### config.mk
export PLATFORM = asap7
export DESIGN_NAME = muldiv_unit
export DESIGN_NICKNAME = d
export VERILOG_FILES = /design/src/rtl/muldiv_unit.sv
export SDC_FILE = /design/constraint.sdc
export NUM_CORES = 2
export LEC_CHECK = 0
export BUFFER_PORTS_ARGS = -buffer_cell BUFx2_ASAP7_75t_R
export CAP_MARGIN = 30
export CORE_MARGIN = 1.2
export CORE_UTILIZATION = 63
export CORNER = TC
export CTS_CLUSTER_DIAMETER = 20
export DETAILED_ROUTE_END_ITERATION = 10
export HOLD_SLACK_MARGIN = 12.0
export PLACE_DENSITY = 0.92
export SLEW_MARGIN = 15
export SYNTH_ARGS = -nofsm -noshare
export SYNTH_HDL_FRONTEND = slang
export SYNTH_SLANG_ARGS = --single-unit
export TNS_END_PERCENT = 30
### constraint.sdc
# times in ps, capacitances in fF
create_clock -name clk -period 988 [get_ports clk]
set_input_delay 296.4 -clock clk [delete_from_list [all_inputs] [get_ports clk]]
set_output_delay 296.4 -clock clk [all_outputs]
set_load 5 [all_outputs]
### src/rtl/muldiv_unit.sv
// Iterative WIDTH-bit MULT/MULTU/DIV/DIVU unit writing architectural HI/LO; one bit per cycle.
// Optional macro MULDIV_EARLY_TERM_EN: multiplies finish once the remaining multiplier bits are zero.
module muldiv_unit #(
    parameter int WIDTH = 64
) (
    input  logic             clk,
    input  logic             rst,
    input  logic             start,
    input  logic [1:0]       op,
    input  logic [WIDTH-1:0] operand_a,
    input  logic [WIDTH-1:0] operand_b,
    input  logic             flush,
    input  logic             hilo_we,
    input  logic             hilo_sel,
    input  logic [WIDTH-1:0] hilo_wdata,
    output logic             busy,
    output logic             done,
    output logic             div_by_zero,
    output logic [WIDTH-1:0] hi,
    output logic [WIDTH-1:0] lo
);
    localparam int CW = $clog2(WIDTH);

`ifdef MULDIV_EARLY_TERM_EN
    localparam bit EARLY_TERM = 1'b1;
`else
    localparam bit EARLY_TERM = 1'b0;
`endif

    typedef enum logic [1:0] {IDLE, RUN, FIX} state_t;

    state_t             state_reg;
    logic [CW-1:0]      cnt_reg;
    logic               is_div_reg;
    logic               sign_a_reg;
    logic               sign_b_reg;
    logic               dbz_pend_reg;
    logic [2*WIDTH-1:0] acc_reg;     // mult: product; div: {remainder, dividend/quotient}
    logic [2*WIDTH-1:0] mcand_reg;
    logic [WIDTH-1:0]   opb_reg;     // mult: multiplier (shifts right); div: divisor
    logic               busy_reg;
    logic               done_reg;
    logic               div_by_zero_reg;
    logic [WIDTH-1:0]   hi_reg;
    logic [WIDTH-1:0]   lo_reg;

    logic               a_neg, b_neg;
    logic [WIDTH-1:0]   a_mag, b_mag;
    logic [2*WIDTH-1:0] mul_acc_next;
    logic [WIDTH:0]     div_shift;
    logic               div_ok;
    logic [WIDTH-1:0]   rem_next;
    logic [2*WIDTH-1:0] div_acc_next;
    logic               run_last;
    logic [2*WIDTH-1:0] prod_fix;
    logic [WIDTH-1:0]   quo_fix, rem_fix;

    always_comb begin
        a_neg = ~op[0] & operand_a[WIDTH-1];
        b_neg = ~op[0] & operand_b[WIDTH-1];
        a_mag = a_neg ? -operand_a : operand_a;
        b_mag = b_neg ? -operand_b : operand_b;

        mul_acc_next = acc_reg + (opb_reg[0] ? mcand_reg : '0);

        // Partial remainder stays below the divisor, so the difference fits in WIDTH bits.
        div_shift    = {acc_reg[2*WIDTH-1:WIDTH], acc_reg[WIDTH-1]};
        div_ok       = (div_shift >= {1'b0, opb_reg});
        rem_next     = div_ok ? (div_shift[WIDTH-1:0] - opb_reg) : div_shift[WIDTH-1:0];
        div_acc_next = {rem_next, acc_reg[WIDTH-2:0], div_ok};

        run_last = (cnt_reg == '0) ||
                   (EARLY_TERM && !is_div_reg && (opb_reg[WIDTH-1:1] == '0));

        prod_fix = (sign_a_reg ^ sign_b_reg) ? -acc_reg : acc_reg;
        quo_fix  = (sign_a_reg ^ sign_b_reg) ? -acc_reg[WIDTH-1:0] : acc_reg[WIDTH-1:0];
        rem_fix  = sign_a_reg ? -acc_reg[2*WIDTH-1:WIDTH] : acc_reg[2*WIDTH-1:WIDTH];
    end

    always_ff @(posedge clk or negedge rst) begin
        if (!rst) begin
            state_reg       <= IDLE;
            cnt_reg         <= '0;
            is_div_reg      <= 1'b0;
            sign_a_reg      <= 1'b0;
            sign_b_reg      <= 1'b0;
            dbz_pend_reg    <= 1'b0;
            acc_reg         <= '0;
            mcand_reg       <= '0;
            opb_reg         <= '0;
            busy_reg        <= 1'b0;
            done_reg        <= 1'b0;
            div_by_zero_reg <= 1'b0;
            hi_reg          <= '0;
            lo_reg          <= '0;
        end else begin
            done_reg <= 1'b0;
            case (state_reg)
                IDLE: begin
                    if (start && !flush) begin
                        is_div_reg      <= op[1];
                        sign_a_reg      <= a_neg;
                        sign_b_reg      <= b_neg;
                        cnt_reg         <= CW'(WIDTH - 1);
                        div_by_zero_reg <= 1'b0;
                        dbz_pend_reg    <= 1'b0;
                        busy_reg        <= 1'b1;
                        opb_reg         <= b_mag;
                        if (op[1] && operand_b == '0) begin
                            // Result preloaded so FIX writes LO=all ones, HI=operand_a unaltered.
                            acc_reg      <= {operand_a, {WIDTH{1'b1}}};
                            sign_a_reg   <= 1'b0;
                            sign_b_reg   <= 1'b0;
                            dbz_pend_reg <= 1'b1;
                            state_reg    <= FIX;
                        end else if (op[1]) begin
                            acc_reg   <= {{WIDTH{1'b0}}, a_mag};
                            state_reg <= RUN;
                        end else begin
                            acc_reg   <= '0;
                            mcand_reg <= {{WIDTH{1'b0}}, a_mag};
                            state_reg <= (EARLY_TERM && b_mag == '0) ? FIX : RUN;
                        end
                    end else if (hilo_we && !start) begin
                        if (hilo_sel) hi_reg <= hilo_wdata;
                        else          lo_reg <= hilo_wdata;
                    end
                end
                RUN: begin
                    if (flush) begin
                        state_reg <= IDLE;
                        busy_reg  <= 1'b0;
                    end else begin
                        if (is_div_reg) begin
                            acc_reg <= div_acc_next;
                        end else begin
                            acc_reg   <= mul_acc_next;
                            mcand_reg <= mcand_reg << 1;
                            opb_reg   <= opb_reg >> 1;
                        end
                        cnt_reg <= cnt_reg - CW'(1);
                        if (run_last) state_reg <= FIX;
                    end
                end
                FIX: begin
                    state_reg <= IDLE;
                    busy_reg  <= 1'b0;
                    if (!flush) begin
                        if (is_div_reg) begin
                            lo_reg <= quo_fix;
                            hi_reg <= rem_fix;
                        end else begin
                            lo_reg <= prod_fix[WIDTH-1:0];
                            hi_reg <= prod_fix[2*WIDTH-1:WIDTH];
                        end
                        div_by_zero_reg <= dbz_pend_reg;
                        done_reg        <= 1'b1;
                    end
                end
                default: begin
                    state_reg <= IDLE;
                    busy_reg  <= 1'b0;
                end
            endcase
        end
    end

    assign busy        = busy_reg;
    assign done        = done_reg;
    assign div_by_zero = div_by_zero_reg;
    assign hi          = hi_reg;
    assign lo          = lo_reg;
endmodule
### asap7_excerpts/config.mk
# Excerpt of asap7/config.mk
# The design's config.mk overrides what is set with ?=.
export DONT_USE_CELLS          = *x1p*_ASAP7* *xp*_ASAP7*
export DONT_USE_CELLS          += SDF* ICG*
export IO_PLACER_H             ?= M4
export IO_PLACER_V             ?= M5
export PLACE_DENSITY ?= 0.60
export MIN_ROUTING_LAYER       ?= M2
export MIN_CLK_ROUTING_LAYER   ?= M4
export MAX_ROUTING_LAYER       ?= M7
### asap7_excerpts/tech.lef
# Excerpt of asap7/lef/asap7_tech_1x_201209.lef
LAYER M1
  TYPE ROUTING ;
  DIRECTION VERTICAL ;
  PITCH 0.036 ;
  WIDTH 0.018 ;
END M1
LAYER M2
  TYPE ROUTING ;
  DIRECTION HORIZONTAL ;
  WIDTH 0.018 ;
  PITCH 0.045 0.036 ;
END M2
LAYER M3
  TYPE ROUTING ;
  DIRECTION VERTICAL ;
  PITCH 0.036 ;
  WIDTH 0.018 ;
END M3
LAYER M4
  TYPE ROUTING ;
  DIRECTION HORIZONTAL ;
  PITCH 0.048 ;
  WIDTH 0.024 ;
END M4
LAYER M5
  TYPE ROUTING ;
  DIRECTION VERTICAL ;
  PITCH 0.048 ;
  WIDTH 0.024 ;
END M5
LAYER M6
  TYPE ROUTING ;
  DIRECTION HORIZONTAL ;
  PITCH 0.064 ;
  WIDTH 0.032 ;
END M6
LAYER M7
  TYPE ROUTING ;
  DIRECTION VERTICAL ;
  PITCH 0.064 ;
  WIDTH 0.032 ;
  TYPE ROUTING ;
  DIRECTION VERTICAL ;
END M7
# Excerpt of asap7/lef/asap7sc7p5t_28_R_1x_220121a.lef
SITE asap7sc7p5t
  CLASS CORE ;
  SIZE 0.054 BY 0.270 ;
END asap7sc7p5t
### asap7_excerpts/setRC.tcl
# Excerpt of asap7/setRC.tcl
# Resistance in kohm and capacitance in fF, per um of wire. Final timing uses extracted values instead.
set_layer_rc -layer M2 -resistance 4.62311E-02 -capacitance 1.84542E-01
set_layer_rc -layer M3 -resistance 3.63251E-02 -capacitance 1.53955E-01
set_layer_rc -layer M4 -resistance 2.03083E-02 -capacitance 1.89434E-01
set_layer_rc -layer M5 -resistance 1.93005E-02 -capacitance 1.71593E-01
set_layer_rc -layer M6 -resistance 1.18619E-02 -capacitance 1.76146E-01
set_layer_rc -layer M7 -resistance 1.25311E-02 -capacitance 1.47030E-01
set_wire_rc -signal -resistance 3.23151E-02 -capacitance 1.73323E-01
set_wire_rc -clock -resistance 5.13971E-02 -capacitance 1.44549E-01
### asap7_excerpts/cells.lib
/* An excerpt, not the whole library; the values are those that the flow read. It holds, for a
   selection of cell families, the type with the most instances after synthesis. Some cells of the
   worst setup path after layout are included. Delay tables are given for some arcs of that path.
   The other tables are samples, cut to their first index points. Units and nominal conditions, the
   same in each file, are given once. Other cells, attributes and tables are omitted. */
/* asap7/lib/NLDM/asap7sc7p5t_AO_RVT_TT_nldm_211120.lib.gz */
library (asap7sc7p5t_AO_RVT_TT_nldm_211120) {
  delay_model : table_lookup;
  capacitive_load_unit (1,ff);
  leakage_power_unit : "1pW";
  time_unit : "1ps";
  voltage_unit : "1V";
  nom_temperature : 25;
  nom_voltage : 0.7;
  operating_conditions (PVT_0P7V_25C) {
    process : 1;
    temperature : 25;
    voltage : 0.7;
  }
  power_lut_template (power_template_7x7_x1) {
    variable_1 : input_transition_time;
    variable_2 : total_output_net_capacitance;
  }
  cell (AO21x1_ASAP7_75t_R) {
    area : 0.08748;
    leakage_power () {
      value : 121.333;
    }
    pin (Y) {
      direction : output;
      function : "(A1 * A2) + (B)";
      internal_power () {
        related_pin : "B";
        when : "(!A1 * !A2)";
        rise_power (power_template_7x7_x1) {
          index_1 ("5, 10, 20");
          index_2 ("0.72, 1.44, 2.88");
          values ( \
            "0.101072, 0.105126, 0.108445", \
            "0.096912, 0.100737, 0.104178", \
            "0.092836, 0.0960597, 0.100402" \
          );
        }
      }
    }
    pin (A1) {
      direction : input;
      capacitance : 0.556025;
    }
    pin (A2) {
      direction : input;
      capacitance : 0.57002;
    }
    pin (B) {
      direction : input;
      capacitance : 0.570737;
    }
  }
}
/* asap7/lib/NLDM/asap7sc7p5t_INVBUF_RVT_TT_nldm_220122.lib.gz */
library (asap7sc7p5t_INVBUF_RVT_TT_nldm_211120) {
  lu_table_template (delay_template_7x7_x1) {
    variable_1 : input_net_transition;
    variable_2 : total_output_net_capacitance;
  }
  cell (BUFx2_ASAP7_75t_R) {
    area : 0.0729;
    leakage_power () {
      value : 136.426;
    }
    pin (Y) {
      direction : output;
      function : "A";
      timing () {
        related_pin : "A";
        timing_sense : positive_unate;
        timing_type : combinational;
        cell_fall (delay_template_7x7_x1) {
          index_1 ("5, 10, 20, 40, 80, 160, 320");
          index_2 ("1.44, 2.88, 5.76, 11.52, 23.04, 46.08, 92.16");
          values ( \
            "18.469, 21.5177, 26.7805, 36.4587, 55.2937, 92.8053, 167.651", \
            "20.1543, 23.2247, 28.4881, 38.1668, 57.0363, 94.5265, 169.396", \
            "23.8343, 26.8191, 32.0155, 41.7962, 60.6564, 98.2173, 173.081", \
            "30.2713, 33.4216, 38.7057, 48.4234, 67.1997, 104.667, 179.54", \
            "39.1506, 42.5447, 48.1008, 57.9234, 76.8625, 114.324, 189.127", \
            "51.4428, 55.2048, 61.1634, 71.2342, 90.1515, 127.804, 202.553", \
            "67.8243, 72.1925, 78.8022, 89.4095, 108.375, 145.638, 220.33" \
          );
        }
      }
    }
    pin (A) {
      direction : input;
      capacitance : 0.534279;
    }
  }
}
/* asap7/lib/NLDM/asap7sc7p5t_SIMPLE_RVT_TT_nldm_211120.lib.gz */
library (asap7sc7p5t_SIMPLE_RVT_TT_nldm_211120) {
  lu_table_template (delay_template_7x7_x1) {
    variable_1 : input_net_transition;
    variable_2 : total_output_net_capacitance;
  }
  power_lut_template (power_template_7x7_x1) {
    variable_1 : input_transition_time;
    variable_2 : total_output_net_capacitance;
  }
  cell (AND2x2_ASAP7_75t_R) {
    area : 0.08748;
    leakage_power () {
      value : 149.786;
    }
    pin (Y) {
      direction : output;
      function : "(A * B)";
      timing () {
        related_pin : "B";
        timing_sense : positive_unate;
        timing_type : combinational;
        cell_rise (delay_template_7x7_x1) {
          index_1 ("5, 10, 20, 40, 80, 160, 320");
          index_2 ("1.44, 2.88, 5.76, 11.52, 23.04, 46.08, 92.16");
          values ( \
            "19.3874, 22.9997, 29.2926, 41.028, 63.9819, 109.645, 200.823", \
            "21.042, 24.6474, 30.9179, 42.684, 65.5665, 111.298, 202.421", \
            "24.0901, 27.6689, 33.958, 45.7099, 68.6626, 114.338, 205.529", \
            "29.1856, 32.8519, 39.2134, 50.9233, 73.883, 119.549, 210.757", \
            "35.9253, 39.6315, 46.0417, 57.8838, 80.9535, 126.654, 217.862", \
            "44.7857, 48.6958, 55.1477, 66.9493, 90.0904, 136.087, 227.247", \
            "55.5272, 59.9823, 66.7524, 78.5316, 101.355, 147.208, 238.648" \
          );
        }
      }
    }
    pin (A) {
      direction : input;
      capacitance : 0.483326;
    }
    pin (B) {
      direction : input;
      capacitance : 0.526322;
    }
  }
  cell (OR5x1_ASAP7_75t_R) {
    area : 0.11664;
    pin (Y) {
      direction : output;
      function : "(A) + (B) + (C) + (D) + (E)";
      timing () {
        related_pin : "D";
        timing_sense : positive_unate;
        timing_type : combinational;
        cell_fall (delay_template_7x7_x1) {
          index_1 ("5, 10, 20, 40, 80, 160, 320");
          index_2 ("0.72, 1.44, 2.88, 5.76, 11.52, 23.04, 46.08");
          values ( \
            "44.6908, 49.2115, 56.4954, 68.3549, 88.8618, 127.063, 201.907", \
            "45.8259, 50.3696, 57.6235, 69.4994, 90.048, 128.197, 203.048", \
            "47.8468, 52.3726, 59.6515, 71.5095, 92.0576, 130.219, 205.047", \
            "51.3961, 55.9351, 63.1926, 75.0521, 95.6129, 133.757, 208.621", \
            "56.8545, 61.5112, 68.937, 80.9289, 101.544, 139.736, 214.59", \
            "64.6444, 69.4907, 77.1637, 89.4684, 110.467, 149.096, 224.027", \
            "76.0607, 81.3462, 89.5397, 102.439, 123.923, 162.694, 238.036" \
          );
        }
      }
    }
    pin (A) {
      direction : input;
      capacitance : 0.516661;
    }
    pin (B) {
      direction : input;
      capacitance : 0.469667;
    }
    pin (C) {
      direction : input;
      capacitance : 0.468006;
    }
    pin (D) {
      direction : input;
      capacitance : 0.468636;
    }
    pin (E) {
      direction : input;
      capacitance : 0.505944;
    }
  }
  cell (XNOR2x2_ASAP7_75t_R) {
    area : 0.16038;
    leakage_power () {
      value : 236.537;
    }
    pin (Y) {
      direction : output;
      function : "(A * B) + (!A * !B)";
      internal_power () {
        related_pin : "B";
        when : "!A";
        rise_power (power_template_7x7_x1) {
          index_1 ("5, 10");
          index_2 ("1.44, 2.88");
          values ( \
            "0.489691, 0.497529", \
            "0.485732, 0.493245" \
          );
        }
      }
    }
    pin (A) {
      direction : input;
      capacitance : 0.972655;
    }
    pin (B) {
      direction : input;
      capacitance : 0.940348;
    }
  }
}
# Word level (Yosys, flattened, before mapping)
# Index checks and enable logic that the tools add are counted.
classes:
  eq_ne: 14
  order_cmp: 1
  n_reduce_logical: 19
  bitwise: 4
  addsub: 8
  muxes: 54
op_table:
  columns: ["op", "n"]
  rows:
  - ["$mux 128", 11]
  - ["$mux 64", 19]
  - ["$pmux 128 s2", 2]
  - ["$pmux 64 s2", 3]
  - ["$neg 64->64", 4]
  - ["$add 128x128->128", 1]
  - ["$neg 128->128", 1]
  - ["$ge 65x64->1", 1]
  - ["$logic_not 64->1", 1]
  - ["$sub 64x64->64", 1]
  - ["$ne 2x2->1 const B", 11]
  - ["$mux 6", 2]
  - ["$pmux 6 s2", 1]
  - ["$reduce_and 5->1", 2]
  - ["$mux 1", 9]
  - ["$mux 2", 4]
  - ["$logic_not 6->1", 1]
  - ["$reduce_and 2->1", 3]
  - ["$reduce_and 3->1", 2]
  - ["$reduce_and 6->1", 1]
  - ["$sub 6x1->6 const B", 1]
  - ["$pmux 1 s2", 2]
  - ["$pmux 2 s2", 1]
  - ["$reduce_and 4->1", 1]
  - ["other kinds (10)", 15]
totals:
  inputBits: 200
  out_inout_bits: 131
  ff_bits: 463
  elab_cells: 114

# Depth between registers and ports, before layout
depth:
  ltp_word: 7
  depth_mapped: 26
  mapped_depth_nobuf: 17

# Worst setup path before layout
# No wires, ideal clock.
synth_path:
  path_type: "register -> register"
  start: "register opb_reg[0]"
  end: "register acc_reg[102]"
  setup_ps: 28.2
  n_path_buf: 10
  t_required_ps: 959.8
  path_stages_with_launch: 27
  synth_period_minus_slack_ps: 900.2
  setup_slack_ps: 87.8
  arrival_time_ps: 872.0
  path_cell_list: "DFFASRHQNx1 -> BUFx2 -> BUFx2 -> BUFx2 -> BUFx2 -> BUFx2 -> BUFx2 -> BUFx2 -> BUFx2 -> BUFx2 -> BUFx2 -> OR3x1 -> FAx1 -> INVx1 -> OR4x1 -> OA21x2 -> AOI21x1 -> OA211x2 -> OR2x2 -> AO221x1 -> AO221x1 -> AO21x1 -> AO21x1 -> AO221x1 -> XNOR2x2 -> OA211x2 -> AOI211x1"
synth_via:
  elab_chain_cells: 5
  elab_cells_between_ends: 8
  classes_between: "add/sub: 2; order compare: 1; mux: 5"
synth_lines:
  columns: ["item", "line", "rtl"]
  rows:
  - ["start, declared", "40", "logic [WIDTH-1:0] opb_reg;"]
  - ["start signal, assigned", "108", "opb_reg <= b_mag;"]
  - ["start signal, assigned", "139", "opb_reg <= opb_reg >> 1;"]
  - ["$mux 128 (tied with other cells)", "64", "mul_acc_next = acc_reg + (opb_reg[0] ? mcand_reg : '0);"]
  - ["$add 128x128->128 / $mux 64 (equally long branches)", "64, 69", null]
  - ["$mux 128 (*)", "134", "if (is_div_reg) begin"]
  - ["$mux 128 (*)", "130", "if (flush) begin"]
  - ["$pmux 128 s2 (*)", "98", "case (state_reg)"]
  - ["end signal, assigned", "111", "acc_reg <= {operand_a, {WIDTH{1'b1}}};"]
  - ["end signal, assigned", "135", "acc_reg <= div_acc_next;"]
  - ["end signal, assigned", "137", "acc_reg <= mul_acc_next;"]
  - ["end, declared", "38", "logic [2*WIDTH-1:0] acc_reg;"]
# Mark *: on every way between the ends. The rest lies on a longest branch, timed or not. The select of a mux whose other input is x is not followed.
# A chain may end at the register's enable or synchronous reset.

# Final worst setup path
layout_path:
  start: "input port operand_b[0]"
  end: "register acc_reg[62]"
layout_via:
  elab_chain_cells: 5
layout_lines:
  columns: ["item", "line", "rtl"]
  rows:
  - ["start, declared", "11", "input logic [WIDTH-1:0] operand_b,"]
  - ["$logic_not 64->1", "109", "if (op[1] && operand_b == '0) begin"]
  - ["$logic_and 1x1->1", "109", null]
  - ["$mux 128", "109", null]
  - ["$mux 128", "100", "if (start && !flush) begin"]
  - ["$pmux 128 s2", "98", null]
  - ["end signal, assigned", "111", null]
  - ["end signal, assigned", "117", "acc_reg <= {{WIDTH{1'b0}}, a_mag};"]
  - ["end signal, assigned", "135", null]
# No other way between the ends. The select of a mux whose other input is x is not followed.

# The excerpt's cells in the synthesized netlist
synth_cell_usage:
  columns: ["cell", "n", "total_area_um2"]
  rows:
  - ["AO21x1", 764, 66.835]
  - ["XNOR2x2", 615, 98.634]
  - ["BUFx2", 596, 43.448]
  - ["AND2x2", 512, 44.790]
  - ["OR5x1", 27, 3.149]
  - ["types not in the excerpt (36)", 4463, 579.220]
  - ["total", 6977, 836.076]

# Cell delays on the worst setup path of the routed design
# Extracted parasitics: loads include the wires, and delays are computed at the effective capacitance, not at the whole load.
layout_path_start:
  path_type: "input -> register"
  input_arrival_ps: 296.4
layout_path_arcs:
  columns: ["cell", "pins", "edges", "wire_delay_in_ps", "input_transition_ps", "fanout", "load_fF", "arc_delay_ps", "t_out_ps"]
  rows:
  - ["BUFx2", "A to Y", "fall to fall", 0.0, 0.1, 6, 4.32, 22.3, 318.8]
  - ["OR5x1", "B to Y", "fall to fall", 0.2, 19.9, 4, 2.75, 54.4, 373.4]
  - ["OR3x1", "B to Y", "fall to fall", 0.3, 31.3, 6, 4.44, 48.4, 422.1]
  - ["OR2x2", "A to Y", "fall to fall", 0.6, 38.4, 3, 2.25, 33.4, 456.1]
  - ["OR5x1", "D to Y", "fall to fall", 0.1, 14.6, 6, 3.98, 62.9, 519.1]
  - ["OR3x1", "C to Y", "fall to fall", 0.5, 40.6, 4, 2.60, 43.3, 562.8]
  - ["OR2x2", "A to Y", "fall to fall", 0.3, 25.4, 3, 1.90, 29.5, 592.6]
  - ["OR3x1", "C to Y", "fall to fall", 0.2, 13.1, 2, 1.64, 34.0, 626.8]
  - ["OR4x1", "C to Y", "fall to fall", 0.2, 18.5, 5, 4.34, 54.6, 681.6]
  - ["NOR2x1", "B to Y", "fall to rise", 0.5, 40.6, 2, 2.55, 26.1, 708.2]
  - ["AND2x2", "B to Y", "rise to rise", 0.5, 33.4, 3, 5.17, 35.7, 744.4]
  - ["NOR2x1", "B to Y", "rise to fall", 0.6, 30.3, 15, 19.86, 72.1, 817.1]
  - ["OA211x2", "C to Y", "fall to fall", 8.7, 157.1, 1, 1.34, 85.4, 911.1]
  - ["OAI21x1", "B to Y", "fall to rise", 0.1, 19.5, 1, 0.79, 10.1, 921.4]
  - ["OA21x2", "B to Y", "rise to rise", 0.1, 34.9, 1, 0.68, 26.3, 947.7]
layout_capture:
  arrival_time_ps: 947.8
  t_required_ps: 1074.3
  setup_slack_ps: 126.5

==> out/results.tsv <==
metric	value	unit
status	complete, no violations	
register-to-register setup slack	196	ps
fin worst setup slack	127	ps
Final Instance Count excl. Fillers	7650	
Mapped Cells	6977	
antenna-violating nets left	0	
CTS max path bufs	3	
crit path max fanout	15	
Critical Path Sink Type	flop	
Avg Cell Area, Syn	0.120	sq um
ys flop type	DFFASRHQNx1	
Cell Rows	134	
clock skew	13.5	ps
Worst-Skew Late Latency	113	ps
post-synthesis register bit count	463	
first-pass GRT wire length	39.0	mm
Pint	0.00272	W
CP startpoint kind	input port	
fillers	6223	
reg-to-reg endpoint	acc_reg[115]$_DFFE_PN0P_	
switch share	47.4	%
top sig layer	M7	
fraction of registers with async set/reset	100	%
cts repair resizes	0	
total gr overflow	0	
vias	74993	
Clk pwr share	8.7	%
RSZ-0062 raised after global routing	false	
Worst-path clk slew	19	ps
Pins Over Slew Limit	0	
Setup-failing EPs final	0	
post-synth cell types	41	
hold path cells	1	
area delta synth->final	4.11	%
n_diodes	0	
Power per Cell Area	5940	mW/mm^2
critical path data arrival time	948	ps
vias in the first global route	63181	
drt first pass iters	6	
Die Y-Extent	38.8	microns
max-cap check violation count	0	
Synth Cell Area	836	sq um
WL/cell	3.64	microns
fin crit share	87.2	%
sequential fraction of the synthesis area	21.0	%
Least-Margin Pin Slew	306	ps
fmax	1.16	GHz
gpl congestion	0.749	
critical path required time	1074	ps
crit-path max cell delay	85	ps
hold_sp	hi[6]$_DFFE_PN0P_	
clk sink count	463	
Leak	691	nW
DR DRC count	0	
Routed WL	27.9	mm
M2 WL	6.89	mm
critical path, cell by cell	BUFx2 > OR5x1 > OR3x1 > OR2x2 > OR5x1 > OR3x1 > OR2x2 > OR3x1 > OR4x1 > NOR2x1 > AND2x2 > NOR2x1 > OA211x2 > OAI21x1 > OA21x2	
hold buffers post-CTS	0	
htree depth	1	
TritonCTS clock tree	built	
min-delay worst type	flop to flop	
R2R Path Start	opb_reg[0]$_DFFE_PN0P_	
largest net degree at the start of global routing	134	
Ys Warns	1	
M3 wire length	12.0	mm
core area	0.00131	sq mm
area of the multi-input gates	597	sq um
setup bufs post-CTS	0	
post-detail-place hpwl	21.7	mm
die area	0.00151	sq mm
combinational group share of total power	69.1	%
Crit path top cell by count	OR3x1	
Iteration-0 DRC Markers	2649	
M4 routed WL	6.53	mm
# nets final	7494	
register area	176	sq um
minimum clock period	861	ps
Reg power frac	22.2	%
critical path class	input port to flop	
clk root buf	BUFx8	
routed vias/inst	9.80	
# placed instances	7594	
setup TNS	0	ps
Starting Density	63.6	%
Critical Path Slowest Stage Cell	OA211x2	
worst vdd ir	0.00237	V
dpl ws	29.1	ps
R2R depth	15	
I/O pin count	331	
Die X	38.8	microns
Sw Pwr	0.00245	W
Slew HR	4.37	%
Final Hold Vio Count	0	
Port Buffers	330	
proportion of layout cells with a drive suffix above 1	39.2	%
Num CTS Buffers	28	
gr usage total	20.8	%
Min-Delay Endpoint	hi[6]$_DFFE_PN0P_	
==> cell usage after synthesis, types with 242 or more instances <==
cell / number / share of area (%)
DFFASRHQNx1: 463 / 21
INVx1: 457 / 2.4
OR3x1: 339 / 3.5
OA211x2: 387 / 5.4
AND3x1: 242 / 2.5
AOI21x1: 274 / 3.8
BUFx2: 596 / 5.2
AO21x1: 764 / 8.0
NAND2x1: 365 / 3.8
XNOR2x2: 615 / 12
NOR2x1: 325 / 3.4
AND2x2: 512 / 5.4
OA21x2: 357 / 4.4
==> stage by stage <==
| step | util (%) | total power (W) | cell area [sq um] | hold WS (ps) |
|---|---|---|---|---|
| after global routing | 66.2 | 0.00524 | 870 | 58.4 |
| final | 66.2 | 0.00517 | 870 | 57.1 |
| after floorplan | - | 0.00409 | 856 | 56.0 |
| after CTS | 66.1 | 0.00503 | 869 | 57.4 |
| after detailed placement | 65.1 | 0.00459 | 856 | 58.1 |
| after global placement | 65.1 | 0.00454 | 856 | 57.8 |
==> worst max-delay path by stage <==
stage,to,depth (start not counted),startpoint,slack [ps]
finish,acc_reg[62]$_DFFE_PN0P_,15,operand_b[0],127
global route,acc_reg[62]$_DFFE_PN0P_,15,operand_b[0],123
CTS,acc_reg[62]$_DFFE_PN0P_,15,operand_b[0],135
detailed placement,acc_reg[62]$_DFFE_PN0P_,15,operand_b[0],29
global placement,acc_reg[62]$_DFFE_PN0P_,15,operand_b[0],38
floorplan,acc_reg[102]$_DFFE_PN0P_,26,opb_reg[0]$_DFFE_PN0P_,88
==> layer usage <==
metal	GRT usage (%)	up-vias
M1	-	24745
M2	42.8	38298
M3	38.2	10103
M4	12.6	1640
M5	9.06	171
M6	0.421	36
M7	0.774	-
==> cell families after synthesis <==
| logic type | Yosys count | synth area share [%] |
|---|---|---|
| flip-flops | 463 | 21.0 |
| other | 1 | 0.00523 |
| AND/OR/NAND/NOR | 2260 | 24.6 |
| XOR/XNOR | 748 | 14.4 |
| adder cells (fa/ha/maj) | 128 | 2.03 |
| buffers and inverters | 1053 | 7.59 |
| AO/OA/AOI/OAI | 2324 | 30.5 |
==> power by group through the flow <==
| stage | registers, W | clock network, W | logic (W) |
|---|---|---|---|
| after CTS | 0.00113 | 0.000439 | 0.00347 |
| final | 0.00115 | 0.000449 | 0.00357 |
| after global routing | 0.00115 | 0.000456 | 0.00363 |
| after detailed placement | 0.00114 | 0 | 0.00346 |
| after floorplan | 0.000827 | 0 | 0.00326 |
| after global placement | 0.00113 | 0 | 0.00341 |
==> placed cells by master (no fill, tap or decap), types with 331 or more instances in the layout <==
master | Yosys | routed
OR3x1 | 339 | 339
NAND2x1 | 365 | 365
XNOR2x2 | 615 | 615
INVx1 | 457 | 454
OA211x2 | 387 | 387
BUFx2 | 596 | 331
TIEHIx1 | 1 | 463
DFFASRHQNx1 | 463 | 463
AO21x1 | 764 | 762
OA21x2 | 357 | 357
AND2x2 | 512 | 512
==> layout make-up <==
type                       count  area share, %
clock inverter                19          0.369
sequential                   463           20.2
timing repair buffer         419           4.03
multi-input combinational   5460           68.6
tap                          336           1.13
clock buffer                  33           1.08
inverter                     457           2.30
tie                          463           2.33
==> critical path, delay by kind of cell <==
kind / cells / cell delay (ps)
simple gates: 11 / 494
compound gates: 3 / 122
buf+inv: 1 / 22
(Power assumes the default switching activity.)
